**src/rtl/keypad_pkg.sv**
```systemverilog
// keypad_pkg: shared types and constants for the 4x4 keypad scanner.
//   state_t     - scanner FSM states
//   KEY_MAP     - hex code per [row][col]
//   lowest_col  - priority encoder, col0 wins
//   row_mask    - active-low one-hot row drive for a row index
package keypad_pkg;

   localparam int ROWS = 4;
   localparam int COLS = 4;

   typedef enum logic [1:0] {SCAN, DEBOUNCE, HELD, RELEASE} state_t;

   localparam logic [3:0] KEY_MAP [ROWS][COLS] = '{
      '{4'h1, 4'h2, 4'h3, 4'hA},
      '{4'h4, 4'h5, 4'h6, 4'hB},
      '{4'h7, 4'h8, 4'h9, 4'hC},
      '{4'hE, 4'h0, 4'hF, 4'hD}
   };

   function automatic logic [1:0] lowest_col(input logic [3:0] cols);
      if (cols[0])      return 2'd0;
      else if (cols[1]) return 2'd1;
      else if (cols[2]) return 2'd2;
      else              return 2'd3;
   endfunction

   function automatic logic [3:0] row_mask(input logic [1:0] idx);
      return ~(4'b0001 << idx);
   endfunction

endpackage

```
**src/rtl/keypad_stable_counter.sv**
```systemverilog
// keypad_stable_counter: counts consecutive cycles with level high.
//   clk, reset - clock, synchronous active-high reset
//   clear      - forces the count back to zero
//   level      - signal that must stay high
//   done       - high on the cycle the DEBOUNCE_CYCLES-th consecutive
//                high cycle is seen (count == DEBOUNCE_CYCLES-1, level high)
module keypad_stable_counter #(
   parameter logic [24:0] DEBOUNCE_CYCLES = 25'd300000
) (
   input  logic clk,
   input  logic reset,
   input  logic clear,
   input  logic level,
   output logic done
);

   logic [24:0] count;

   assign done = level && !clear && (count == DEBOUNCE_CYCLES - 25'd1);

   // Any low cycle restarts the run; count parks at the terminal value
   // until the owner clears it by leaving the state.
   always_ff @(posedge clk) begin
      if (reset || clear || !level) count <= '0;
      else if (!done)               count <= count + 25'd1;
   end

endmodule

```
**src/rtl/keypad_scanner.sv**
```systemverilog
// keypad_scanner: scans a 4x4 keypad and emits one debounced event per press.
//   clk, reset - clock, synchronous active-high reset
//   col_sync   - synchronized columns, 1 = pressed
//   row        - active-low one-hot row drive
//   key_code   - hex code of the last accepted key
//   key_valid  - one-cycle pulse on acceptance
//   key_held   - high from acceptance until release is debounced
module keypad_scanner
   import keypad_pkg::*;
#(
   parameter logic [24:0] SCAN_DIV        = 25'd60000,
   parameter logic [24:0] DEBOUNCE_CYCLES = 25'd300000
) (
   input  logic       clk,
   input  logic       reset,
   input  logic [3:0] col_sync,
   output logic [3:0] row,
   output logic [3:0] key_code,
   output logic       key_valid,
   output logic       key_held
);

   state_t      state;
   logic [1:0]  row_idx;
   logic [1:0]  cap_col;
   logic [24:0] dwell;
   logic        cap_bit;
   logic        level;
   logic        clear;
   logic        stable;

   assign cap_bit = col_sync[cap_col];
   // One counter serves both debounce directions: press needs the bit high,
   // release needs it low. Held low in states that don't debounce, so every
   // entry to DEBOUNCE/RELEASE starts from zero.
   assign level   = (state == RELEASE) ? ~cap_bit : cap_bit;
   assign clear   = (state == SCAN) || (state == HELD);

   keypad_stable_counter #(.DEBOUNCE_CYCLES(DEBOUNCE_CYCLES)) u_stable (
      .clk   (clk),
      .reset (reset),
      .clear (clear),
      .level (level),
      .done  (stable)
   );

   always_ff @(posedge clk) begin
      if (reset) begin
         state     <= SCAN;
         row_idx   <= 2'd0;
         cap_col   <= 2'd0;
         row       <= 4'b1110;
         dwell     <= '0;
         key_code  <= 4'h0;
         key_valid <= 1'b0;
         key_held  <= 1'b0;
      end else begin
         key_valid <= 1'b0;
         case (state)
            SCAN: begin
               // Columns only mean something once the row has settled
               // through the synchronizer, so look at the terminal count only.
               if (dwell == SCAN_DIV - 25'd1) begin
                  dwell <= '0;
                  if (col_sync == 4'b0000) begin
                     row_idx <= row_idx + 2'd1;
                     row     <= row_mask(row_idx + 2'd1);
                  end else begin
                     cap_col <= lowest_col(col_sync);
                     state   <= DEBOUNCE;
                  end
               end else begin
                  dwell <= dwell + 25'd1;
               end
            end
            DEBOUNCE: begin
               if (!cap_bit) begin
                  state <= SCAN;
                  dwell <= '0;
               end else if (stable) begin
                  state     <= HELD;
                  key_valid <= 1'b1;
                  key_code  <= KEY_MAP[row_idx][cap_col];
                  key_held  <= 1'b1;
               end
            end
            HELD: begin
               if (!cap_bit) state <= RELEASE;
            end
            RELEASE: begin
               if (cap_bit) begin
                  state <= HELD;
               end else if (stable) begin
                  key_held <= 1'b0;
                  row_idx  <= row_idx + 2'd1;
                  row      <= row_mask(row_idx + 2'd1);
                  dwell    <= '0;
                  state    <= SCAN;
               end
            end
            default: state <= SCAN;
         endcase
      end
   end

endmodule

```
**config.mk**
```make
export PLATFORM = asap7
export DESIGN_NAME = keypad_scanner
export DESIGN_NICKNAME = d
export VERILOG_FILES = /design/src/rtl/keypad_pkg.sv /design/src/rtl/keypad_stable_counter.sv /design/src/rtl/keypad_scanner.sv
export SDC_FILE = /design/constraint.sdc
export NUM_CORES = 1
export LEC_CHECK = 0
export ABC_AREA = 1
export BUFFER_PORTS_ARGS = -buffer_cell BUFx4_ASAP7_75t_R
export CAP_MARGIN = 15
export CORE_MARGIN = 1.2
export CORE_UTILIZATION = 55
export CORNER = TC
export CTS_CLUSTER_DIAMETER = 15
export DETAILED_ROUTE_END_ITERATION = 7
export MAX_ROUTING_LAYER = M5
export PLACE_DENSITY_LB_ADDON = 0.05
export SYNTH_ARGS = -nofsm -noshare
export SYNTH_HDL_FRONTEND = slang
export SYNTH_SLANG_ARGS = --single-unit
```
**constraint.sdc**
```tcl
# times in ps, capacitances in fF
create_clock -name clk -period 320 [get_ports clk]
set_input_delay 16 -clock clk [delete_from_list [all_inputs] [get_ports clk]]
set_output_delay 16 -clock clk [all_outputs]
set_load 0.5 [all_outputs]
```
==> impl_metrics.csv, run 1 <==
group,metric,value,unit
worst_setup_path,r2r_start,"cap_col[0]",
routing,highest_layer,"M5",
routing,m2Wirelength,524,um
routing,routed_wire_length_per_instance,1.684,um
placement,io_buffers,15,
worst_setup_path,worst_setup_ep_type,"register",
min_path,hold_path_depth,4,
worst_setup_path,crit_chain,"BUFx6f -> AOI21x1 -> NAND2x1 -> INVx1 -> OAI21x1 -> NAND2x2 -> AOI21x1 -> BUFx10 -> OAI21x1 -> NAND3x1",
worst_setup_path,cp_slowest_stage_delay,63,ps
final_layout,syn2layout_area_growth,8.600,%
global_routing,grt_usage,0.1100,
synth,postSynthAreaPerCell,0.1152,um^2
worst_setup_path,worstSetupPathType,"register to register",
routing,total_length_of_routed_m3_wires,588,um
clock_tree,path_clk_slew,21,ps
final_layout,diode_insertion_count_for_antenna_repair,0,
power_and_ir_drop,static-leakage-power,0.07089,uW
synth,synthesis.area,68.99,um^2
final_layout,finalNetCount,633,
routing,post_drt_via_cell_ratio,6.557,
min_path,timing.hold.worst_endpoint,"cap_col[0]",
routing,drt_pre_antenna_iters,3,
sta,worst_slew_pin_slew,149.9,ps
routing,drt_drc_violations_left,0,
placement,routability_congestion_estimate_from_global_placement,0.6038,
floorplan,die_area,185.0,um^2
routing,wl,1.197,mm
floorplan,core,120.1,um^2
sta,maxClockFrequency,3255,MHz
sta,final_report_hold_violation_count,0,
synth,yosys_warnings,1,
final_layout,final_core_utilization,0.6237,
final_layout,mostFrequentLayoutCell,"NAND2x1",
routing,routed-wl-m4,62,um
sta,timing.setup.tns,0,ps
clock_tree,source_to_sink_clock_delay_at_the_later_pin_of_the_worst_skew_pair,62,ps
global_routing,grt_pass1_wl,2.016,mm
worst_setup_path,cpLargestDelayFamily,"buffers and inverters",
power_and_ir_drop,vdd.ir_drop.worst,3329,uV
worst_setup_path,cell_type_of_the_slowest_stage_on_the_worst_timing_path,"DFFHQNx1",
synth,synth.lib_cells_used.distinct,25,
floorplan,die_w,13.60,um
final_layout,most-common-layout-cells,"91 x NAND2x1, 85 x NOR2x1, 78 x INVx1, 66 x DFFHQNx1, 59 x AOI21x1",
worst_setup_path,worstPathBufferInverterCount,3,
worst_setup_path,timing.reg2reg.setup_slack,13,ps
clock_tree,cts_sinks,66,
global_routing,grt_start_max_net_pins,35,
floorplan,row_count,40,
placement,dp_hpwl,910.7,um
min_path,hold_path.class,"input port to register",
synth,synth_fp_nets,605,
sta,rsz0062_at_grt,"false",
routing,dr.first_iter.drc_count,59,
worst_setup_path,critical_path.reg2reg.endpoint,"row[1]",
run,max_capacitance_violation_total,0,
worst_setup_path,worst_r2r_path_depth,10,
min_path,hold_path_startpoint,"col_sync[1]",
global_routing,grt-ovfl-total,0,
worst_setup_path,cp.required,369,ps
synth,postSynthCellCount,599,
clock_tree,cts_buffer_depth,2,
sta,period_share,0.9600,
synth,portion_of_the_post_synthesis_area_used_by_sequential_elements,0.2790,
floorplan,ios,16,
clock_tree,tritoncts_buffer_count,9,
worst_setup_path,critPathLaunchType,"register",
sta,finalSetupViolations,0,
sta,final_max_slew_viol_count,0,
worst_setup_path,critPathMaxFanout,28,
global_routing,grt_pass1_vias,4413,
sta,worst_clock_skew,3.913,ps
worst_setup_path,arrival,356,ps
sta,finalCriticalPeriod,307.2,ps
routing,route.antenna.remaining_nets,0,
power_and_ir_drop,pwr_density_cell,5832,nW/um^2
clock_tree,tritoncts_clock_tree,"built",
sta,relSlewSlack,0.5314,
status,run_status,"completed",
clock_tree,cts_root_buffer,"BUFx4",
synth,synth-seq-cells,66,
clock_tree,htree_num_levels,3,
routing,dr_vias,4662,
final_layout,drive_above_1_share,0.1775,
floorplan,initial_core_util,0.5743,
clock_tree,post-cts-setup-buffer-count,0,
floorplan,die_boundary_height,13.60,um
## sequential cells by signal, summed over array words and instances, names as in the netlist
name            flops
dwell              25
state               2
key_held            1
u_stable.count     25
cap_col             2
key_code            4
row                 4
key_valid           1
row_idx             2
## cells by family (layout without fill, tap and decap cells)
| kind of cell | count (synthesis) | after routing | share of synthesized area |
|---|---|---|---|
| AND/OR/NAND/NOR | 266 | 266 | 0.3692 |
| AO/OA/AOI/OAI | 152 | 152 | 0.2428 |
| buffers and inverters | 102 | 134 | 0.07883 |
| flip-flops | 66 | 66 | 0.2790 |
| XOR/XNOR | 13 | 13 | 0.03022 |
## area by class of cell
type | count | area, um^2
Inverter | 82 | 3.660
Clock inverter | 1 | 0.07290
Multi-Input combinational cell | 431 | 44.31
Clock buffer | 14 | 1.589
Timing Repair Buffer | 37 | 3.718
Fill cell | 698 | 45.21
Sequential cell | 66 | 19.25
Tap cell | 80 | 2.333
## Yosys cell counts
library cell,count,share of area
NOR3x1,4,0.0093
OA211x2,1,0.0017
XOR2x2,13,0.030
BUFx4,1,0.0015
INVx1,78,0.049
BUFx3,5,0.0063
NAND3x1,21,0.049
BUFx6f,3,0.0063
OAI22x1,1,0.0021
NAND2x1,91,0.12
OA21x2,17,0.025
OR3x1,8,0.010
NOR2x1,85,0.11
AND3x1,22,0.028
INVx3,1,0.0011
BUFx2,11,0.012
NOR2x2,2,0.0042
AND2x2,21,0.027
NAND2x2,2,0.0042
AND4x1,10,0.015
OAI21x1,48,0.081
INVx2,3,0.0025
AOI21x1,59,0.10
AO21x1,26,0.033
DFFHQNx1,66,0.28
## report_power, final
part | leakage (uW) | switching [uW] | internal, uW
Clock | 0.00204 | 85.6 | 89.5
Sequential | 0.0144 | 0.854 | 244
Combinational | 0.0544 | 11.0 | 6.40
## worst max-delay path by stage
| stage | cells after the start | startpoint | slack (ps) | to |
|---|---|---|---|---|
| floorplan | 11 | cap_col[0] | 5 | dwell[1] |
| global placement | 10 | cap_col[0] | 20 | row[1] |
| detailed placement | 10 | cap_col[0] | 13 | row[1] |
| CTS | 10 | cap_col[0] | 15 | row[1] |
| global route | 10 | cap_col[0] | 2 | row[1] |
| finish | 10 | cap_col[0] | 13 | row[1] |
## timing repair
| item | in CTS | in global routing |
|---|---|---|
| hold buffers | 2 | 0 |
| hold endpoints to repair | 1 | 0 |
| gates resized for setup | 0 | 2 |
| endpoints found under the setup margin | 0 | 1 |
## per-layer routing
layer,vias up,track usage
M2,2510,0.2013
M6,0,-
M3,147,0.1671
M5,0,0.02328
M7,-,-
M1,1982,-
M4,23,0.01858
## worst reg2reg max path: stages, from the launching register on
cell and delay (ps):
DFFHQNx1 63, BUFx6f 29, AOI21x1 16, NAND2x1 18, INVx1 13, OAI21x1 19, NAND2x2 21, AOI21x1 27
BUFx10 39, OAI21x1 29, NAND3x1 20
## per-stage QoR
stage	total power, uW	hold slack, ps	instances	area (um^2)	setup WS, ps
after floorplan	267.7	37.96	599	68.99	5.442
after global placement	271.5	52.73	694	73.06	19.58
after detailed placement	271.7	53.57	694	73.06	12.84
after CTS	439.9	8.786	711	74.87	14.69
after global routing	448.8	7.722	711	74.93	2.316
final	437.0	11.10	711	74.93	12.81
Note: power is estimated with default switching activity, not from simulation.
==> run 2, diff against run 1 <==
- ABC_AREA: 1 -> not set
- clock period: 320 -> 300 ps (I/O delays scaled with it)
==> impl_metrics.csv, run 2 <==
group,metric,value,unit
final_layout,drive_above_1_share,0.4321,
sta,relSlewSlack,0.7267,
worst_setup_path,worst_setup_ep_type,"register",
worst_setup_path,cp_slowest_stage_delay,60,ps
final_layout,stdcell_area,70.20,um^2
global_routing,grt_pass1_vias,4163,
routing,wl,1.097,mm
status,run_status,"complete, but fails checks",
clock_tree,source_to_sink_clock_delay_at_the_later_pin_of_the_worst_skew_pair,64,ps
power_and_ir_drop,static-leakage-power,0.08220,uW
placement,dp_hpwl,767.3,um
power_and_ir_drop,vdd.ir_drop.worst,4079,uV
worst_setup_path,critPathLaunchType,"register",
global_routing,grt_pass1_wl,1.814,mm
sta,final_report_hold_violation_count,0,
routing,route.antenna.remaining_nets,0,
routing,drt_pre_antenna_iters,4,
global_routing,grt_usage,0.1173,
routing,dr_vias,4386,
synth,synth.lib_cells_used.distinct,33,
sta,setup_slack,-27.05,ps
final_layout,finalNetCount,575,
final_layout,biggestRegsByFlops,"dwell: 25 flops, u_stable.count: 25 flops",
clock_tree,cts_buffer_depth,2,
sta,worst_clock_skew,6.606,ps
status,failed_checks,"setup timing",
synth,synthesis.area,53.82,um^2
run,max_capacitance_violation_total,0,
floorplan,die_boundary_height,12.29,um
worst_setup_path,cp.required,361,ps
clock_tree,tritoncts_buffer_count,9,
synth,synth_top_flop_cell,"DFFHQNx1",
routing,drt_drc_violations_left,0,
worst_setup_path,worstSetupPathType,"register to register",
synth,synth-seq-cells,66,
placement,post_dp_cell_area,64.92,um^2
floorplan,ios,16,
final_layout,syn2layout_area_growth,30.45,%
synth,dominant_cells_by_area_after_synthesis,"DFFHQNx1 36%, OR3x1 7.2%, NAND2x1 6.0%",
sta,maxClockFrequency,3058,MHz
worst_setup_path,cell_type_of_the_slowest_stage_on_the_worst_timing_path,"DFFHQNx1",
placement,io_buffers,15,
floorplan,row_count,36,
sta,rsz0062_at_grt,"true",
sta,period_share,1.090,
final_layout,most-common-layout-cells,"110 x BUFx3, 66 x DFFHQNx1, 42 x OR3x1, 40 x INVx1, 36 x NAND2x1",
final_layout,diode_insertion_count_for_antenna_repair,0,
sta,worst_slew_pin_slew,87.44,ps
final_layout,mostFrequentLayoutCell,"BUFx3",
placement,post-place-ws,-28.37,ps
worst_setup_path,critPathMaxFanout,5,
floorplan,die_area,151.1,um^2
floorplan,initial_core_util,0.5633,
clock_tree,htree_num_levels,3,
synth,portion_of_the_post_synthesis_area_used_by_sequential_elements,0.3576,
min_path,hold_path.class,"input port to register",
routing,dr.first_iter.drc_count,134,
floorplan,die_w,12.29,um
clock_tree,tritoncts_clock_tree,"built",
synth,postSynthAreaPerCell,0.1237,um^2
routing,routed_wire_length_per_instance,1.698,um
synth,synth_largest_type_area_fraction,0.3576,
synth,postSynthCellCount,435,
sta,finalSetupViolations,43,
worst_setup_path,arrival,388,ps
synth,post-synth-top-count-cell,"DFFHQNx1",
synth,yosys_warnings,1,
power_and_ir_drop,pwr_density_cell,8059,nW/um^2
global_routing,grt-ovfl-total,0,
synth,post-synth-top-area-cell,"DFFHQNx1",
worst_setup_path,cpLargestDelayFamily,"simple AND/OR/NAND/NOR gates",
worst_setup_path,worstPathBufferInverterCount,1,
synth,synth_fp_nets,441,
clock_tree,cts_root_buffer,"BUFx2",
global_routing,grt_start_max_net_pins,26,
clock_tree,cts_sinks,66,
worst_setup_path,crit_chain,"AND4x1 -> AND5x2 -> NAND3x1 -> OR4x2 -> AO221x1 -> BUFx6f -> OR3x1 -> AO21x1",
synth,most_frequent_cells_after_synthesis,"66 x DFFHQNx1, 44 x OR3x1, 43 x INVx1",
sta,finalCriticalPeriod,327.0,ps
floorplan,core,95.53,um^2
sta,final_max_slew_viol_count,0,
routing,post_drt_via_cell_ratio,6.789,
placement,routability_congestion_estimate_from_global_placement,0.5911,
clock_tree,path_clk_slew,33,ps
synth,postSynth.asyncResetShare,0,
## run 2: changes by cell type after synthesis, sizes merged, moves of 18 or more
| cell | before | now |
|---|---|---|
| NOR2 | 87 | 14 |
| NAND2 | 93 | 37 |
| AOI21 | 59 | 11 |
| INV | 82 | 43 |
| OR3 | 8 | 44 |
| OAI21 | 48 | 16 |
| NAND3 | 21 | 3 |
## run 2: cell type report
type	instances	area (um^2)
Clock buffer	15	1.939
Clock inverter	1	0.07290
Multi-Input combinational cell	306	31.77
Fill cell	493	25.33
Timing Repair Buffer	143	13.12
Tap cell	72	2.100
Sequential cell	66	19.25
Inverter	43	1.954
## run 2: final timing paths
path / startpoint / endpoint / slack [ps] / depth (start not counted)
worst max-delay path: u_stable.count[21] / row[1] / -27 / 8
worst max register to register: u_stable.count[21] / row[1] / -27 / 8
worst min-delay path: col_sync[0] / cap_col[0] / 9 / 4
worst min register to register: row[0] / row[0] / 65 / 2
## run 2: timing repair
| item | CTS | global route |
|---|---|---|
| hold endpoints to repair | 14 | 12 |
| resized for setup | 9 | 6 |
| pin swaps | 35 | 31 |
| endpoints found under the setup margin | 42 | 48 |
| gates cloned | 2 | 0 |
| hold buffers | 6 | 4 |
| setup buffers | 10 | 11 |
## run 2: cells by family (layout without fill, tap and decap cells)
kind of cell / count (synthesis) / after routing / synth area share
AND/OR/NAND/NOR: 202 / 202 / 0.3492
AO/OA/AOI/OAI: 98 / 99 / 0.2111
flip-flops: 66 / 66 / 0.3576
buffers and inverters: 64 / 202 / 0.06719
XOR/XNOR: 5 / 5 / 0.01490
## run 2: power by group
group	internal [uW]	switching, uW	total, uW
Sequential	264	2.95	267
Clock	118	96.4	214
Combinational	41.4	43.3	84.8
## run 2: routing by layer
layer / GRT usage / part of all wire / wire length (um)
M6: - / 0 / 0
M7: - / 0 / 0
M3: 0.1971 / 0.54 / 588
M5: 0.02595 / 0.026 / 28
M4: 0.01695 / 0.056 / 61
M2: 0.1942 / 0.38 / 419
## run 2: worst reg2reg max path, stage delays in order (launching register included)
cell and delay [ps]:
DFFHQNx1 60, AND4x1 35, AND5x2 45, NAND3x1 14
OR4x2 52, AO221x1 44, BUFx6f 25, OR3x1 29
AO21x1 21
## run 2: stage by stage
step / hold slack [ps] / cells / setup TNS (ps) / util / power (uW)
2_1_floorplan: 31.74 / 435 / -1007 / - / 333.9
3_3_place_gp: 54.52 / 599 / -439.7 / 0.6796 / 353.8
3_5_place_dp: 54.93 / 599 / -588.9 / 0.6796 / 354.5
4_1_cts: -20.63 / 633 / -440.4 / 0.7207 / 562.7
5_1_grt: 4.307 / 646 / -882.3 / 0.7349 / 578.9
6_report: 8.587 / 646 / -473.8 / 0.7349 / 565.8
==> run 3, diff against run 2 <==
- CORE_UTILIZATION: 55 -> 48
- SETUP_SLACK_MARGIN: not set -> 2.0
==> impl_metrics.csv, run 3 (synthesis gave the netlist of run 2 again) <==
group,metric,value,unit
power_and_ir_drop,pwr_density_cell,7825,nW/um^2
routing,routed-wl-m4,57,um
final_layout,most-common-layout-cells,"105 x BUFx3, 66 x DFFHQNx1, 43 x OR3x1, 40 x INVx1, 35 x NAND2x1",
sta,period_share,1.098,
final_layout,syn2layout_area_growth,30.24,%
sta,maxClockFrequency,3035,MHz
power_and_ir_drop,static-leakage-power,0.08275,uW
routing,route.antenna.remaining_nets,0,
sta,final_max_slew_viol_count,0,
floorplan,die_boundary_height,12.99,um
routing,drt_pre_antenna_iters,4,
run,max_capacitance_violation_total,0,
worst_setup_path,critPathMaxFanout,5,
worst_setup_path,cp.required,362,ps
final_layout,mostFrequentLayoutCell,"BUFx3",
global_routing,grt_usage,0.1082,
worst_setup_path,worstSetupPathType,"register to register",
floorplan,row_count,38,
sta,worst_slew_pin_slew,86.73,ps
floorplan,die_w,12.99,um
power_and_ir_drop,finalPower,548.4,uW
clock_tree,cts_sinks,66,
min_path,hold_path_depth,2,
worst_setup_path,worst_r2r_path_depth,8,
placement,routability_congestion_estimate_from_global_placement,0.5940,
sta,finalSetupViolations,44,
final_layout,diode_insertion_count_for_antenna_repair,0,
worst_setup_path,timing.reg2reg.setup_slack,-30,ps
sta,setup_slack,-29.54,ps
floorplan,core,108.0,um^2
sta,final_report_hold_violation_count,12,
clock_tree,tritoncts_buffer_count,9,
worst_setup_path,arrival,391,ps
worst_setup_path,critPathLaunchType,"register",
status,failed_checks,"hold timing, setup timing",
placement,dp_hpwl,801.9,um
routing,total_length_of_routed_m3_wires,572,um
final_layout,biggestRegsByFlops,"dwell: 25 flops, u_stable.count: 25 flops",
power_and_ir_drop,vdd.ir_drop.worst,5323,uV
status,run_status,"complete, but fails checks",
routing,dr.first_iter.drc_count,97,
min_path,hold_path.class,"input port to register",
clock_tree,cts_buffer_depth,2,
routing,routed_wire_length_per_instance,1.702,um
final_layout,finalNetCount,572,
clock_tree,path_clk_slew,36,ps
sta,rsz0062_at_grt,"true",
placement,post-place-ws,-29.09,ps
sta,relSlewSlack,0.7290,
floorplan,die_area,168.7,um^2
worst_setup_path,worst_setup_ep_type,"register",
sta,worst_hold_slack_across_all_endpoints,-20.41,ps
clock_tree,cts_root_buffer,"BUFx2",
global_routing,grt-ovfl-total,0,
global_routing,grt_pass1_vias,4121,
global_routing,grt_start_max_net_pins,26,
routing,drt_drc_violations_left,0,
global_routing,grt_pass1_wl,1.829,mm
routing,dr_vias,4305,
floorplan,initial_core_util,0.4981,
clock_tree,htree_num_levels,3,
final_layout,drive_above_1_share,0.4256,
routing,wl,1.101,mm
floorplan,ios,16,
sta,finalCriticalPeriod,329.5,ps
routing,highest_layer,"M5",
clock_tree,source_to_sink_clock_delay_at_the_later_pin_of_the_worst_skew_pair,65,ps
clock_tree,tritoncts_clock_tree,"built",
sta,worst_clock_skew,6.546,ps
routing,post_drt_via_cell_ratio,6.654,
routing,m2Wirelength,447,um
placement,io_buffers,15,
run 3: worst max-delay path, cell delays in order (launching register included):
cell	delay, ps
DFFHQNx1	60
AND4x1	31
AND5x1	47
NAND3x1	18
OR4x1	49
AO221x1	45
BUFx6f	25
OR3x1	29
AO21x1	21
run 3: through the flow:
stage	setup TNS [ps]	utilization	instances	area, um^2
final	-650.2	0.6487	647	70.09
after CTS	-572.8	0.6345	633	68.56
after global placement	-555.8	0.6026	603	65.10
after detailed placement	-667.4	0.6026	603	65.10
after floorplan	-1007	-	435	54.22
after global routing	-1021	0.6487	647	70.09
run 3: worst paths after layout:
kind / from / to
hold reg to reg: row[0] / row[0]
hold / removal: reset / dwell[8]
setup reg to reg: u_stable.count[24] / row[1]
setup / recovery: u_stable.count[24] / row[1]
run 3: final cells by class:
type                       instances  area, um^2
timing repair buffer             141       13.27
clock buffer                      14       1.691
clock inverter                     2      0.1458
tap                               76       2.216
multi-input combinational        305       31.58
fill                             598       37.95
inverter                          43       1.939
sequential                        66       19.25
run 3: repair_timing:
item                                   in CTS  in global routing
setup endpoints to repair                  48                 53
setup buffers                              11                 10
pin swaps                                  26                 18
gates cloned                                0                  1
endpoints found under the hold margin      13                 14
resized for setup                           7                 10
hold buffers                                3                  5
run 3: per-layer routing:
layer  vias to the layer above  GRT usage
M1                        1803          -
M6                           0          -
M2                        2327     0.1854
M3                         151     0.1728
M7                           -          -
M4                          24    0.01740
M5                           0    0.02700
run 3: power by group:
| part | switching, uW | internal (uW) |
|---|---|---|
| combinational | 43.3 | 39.1 |
| sequential | 2.28 | 264 |
| clock | 97.3 | 103 |
| total | 143 | 406 |
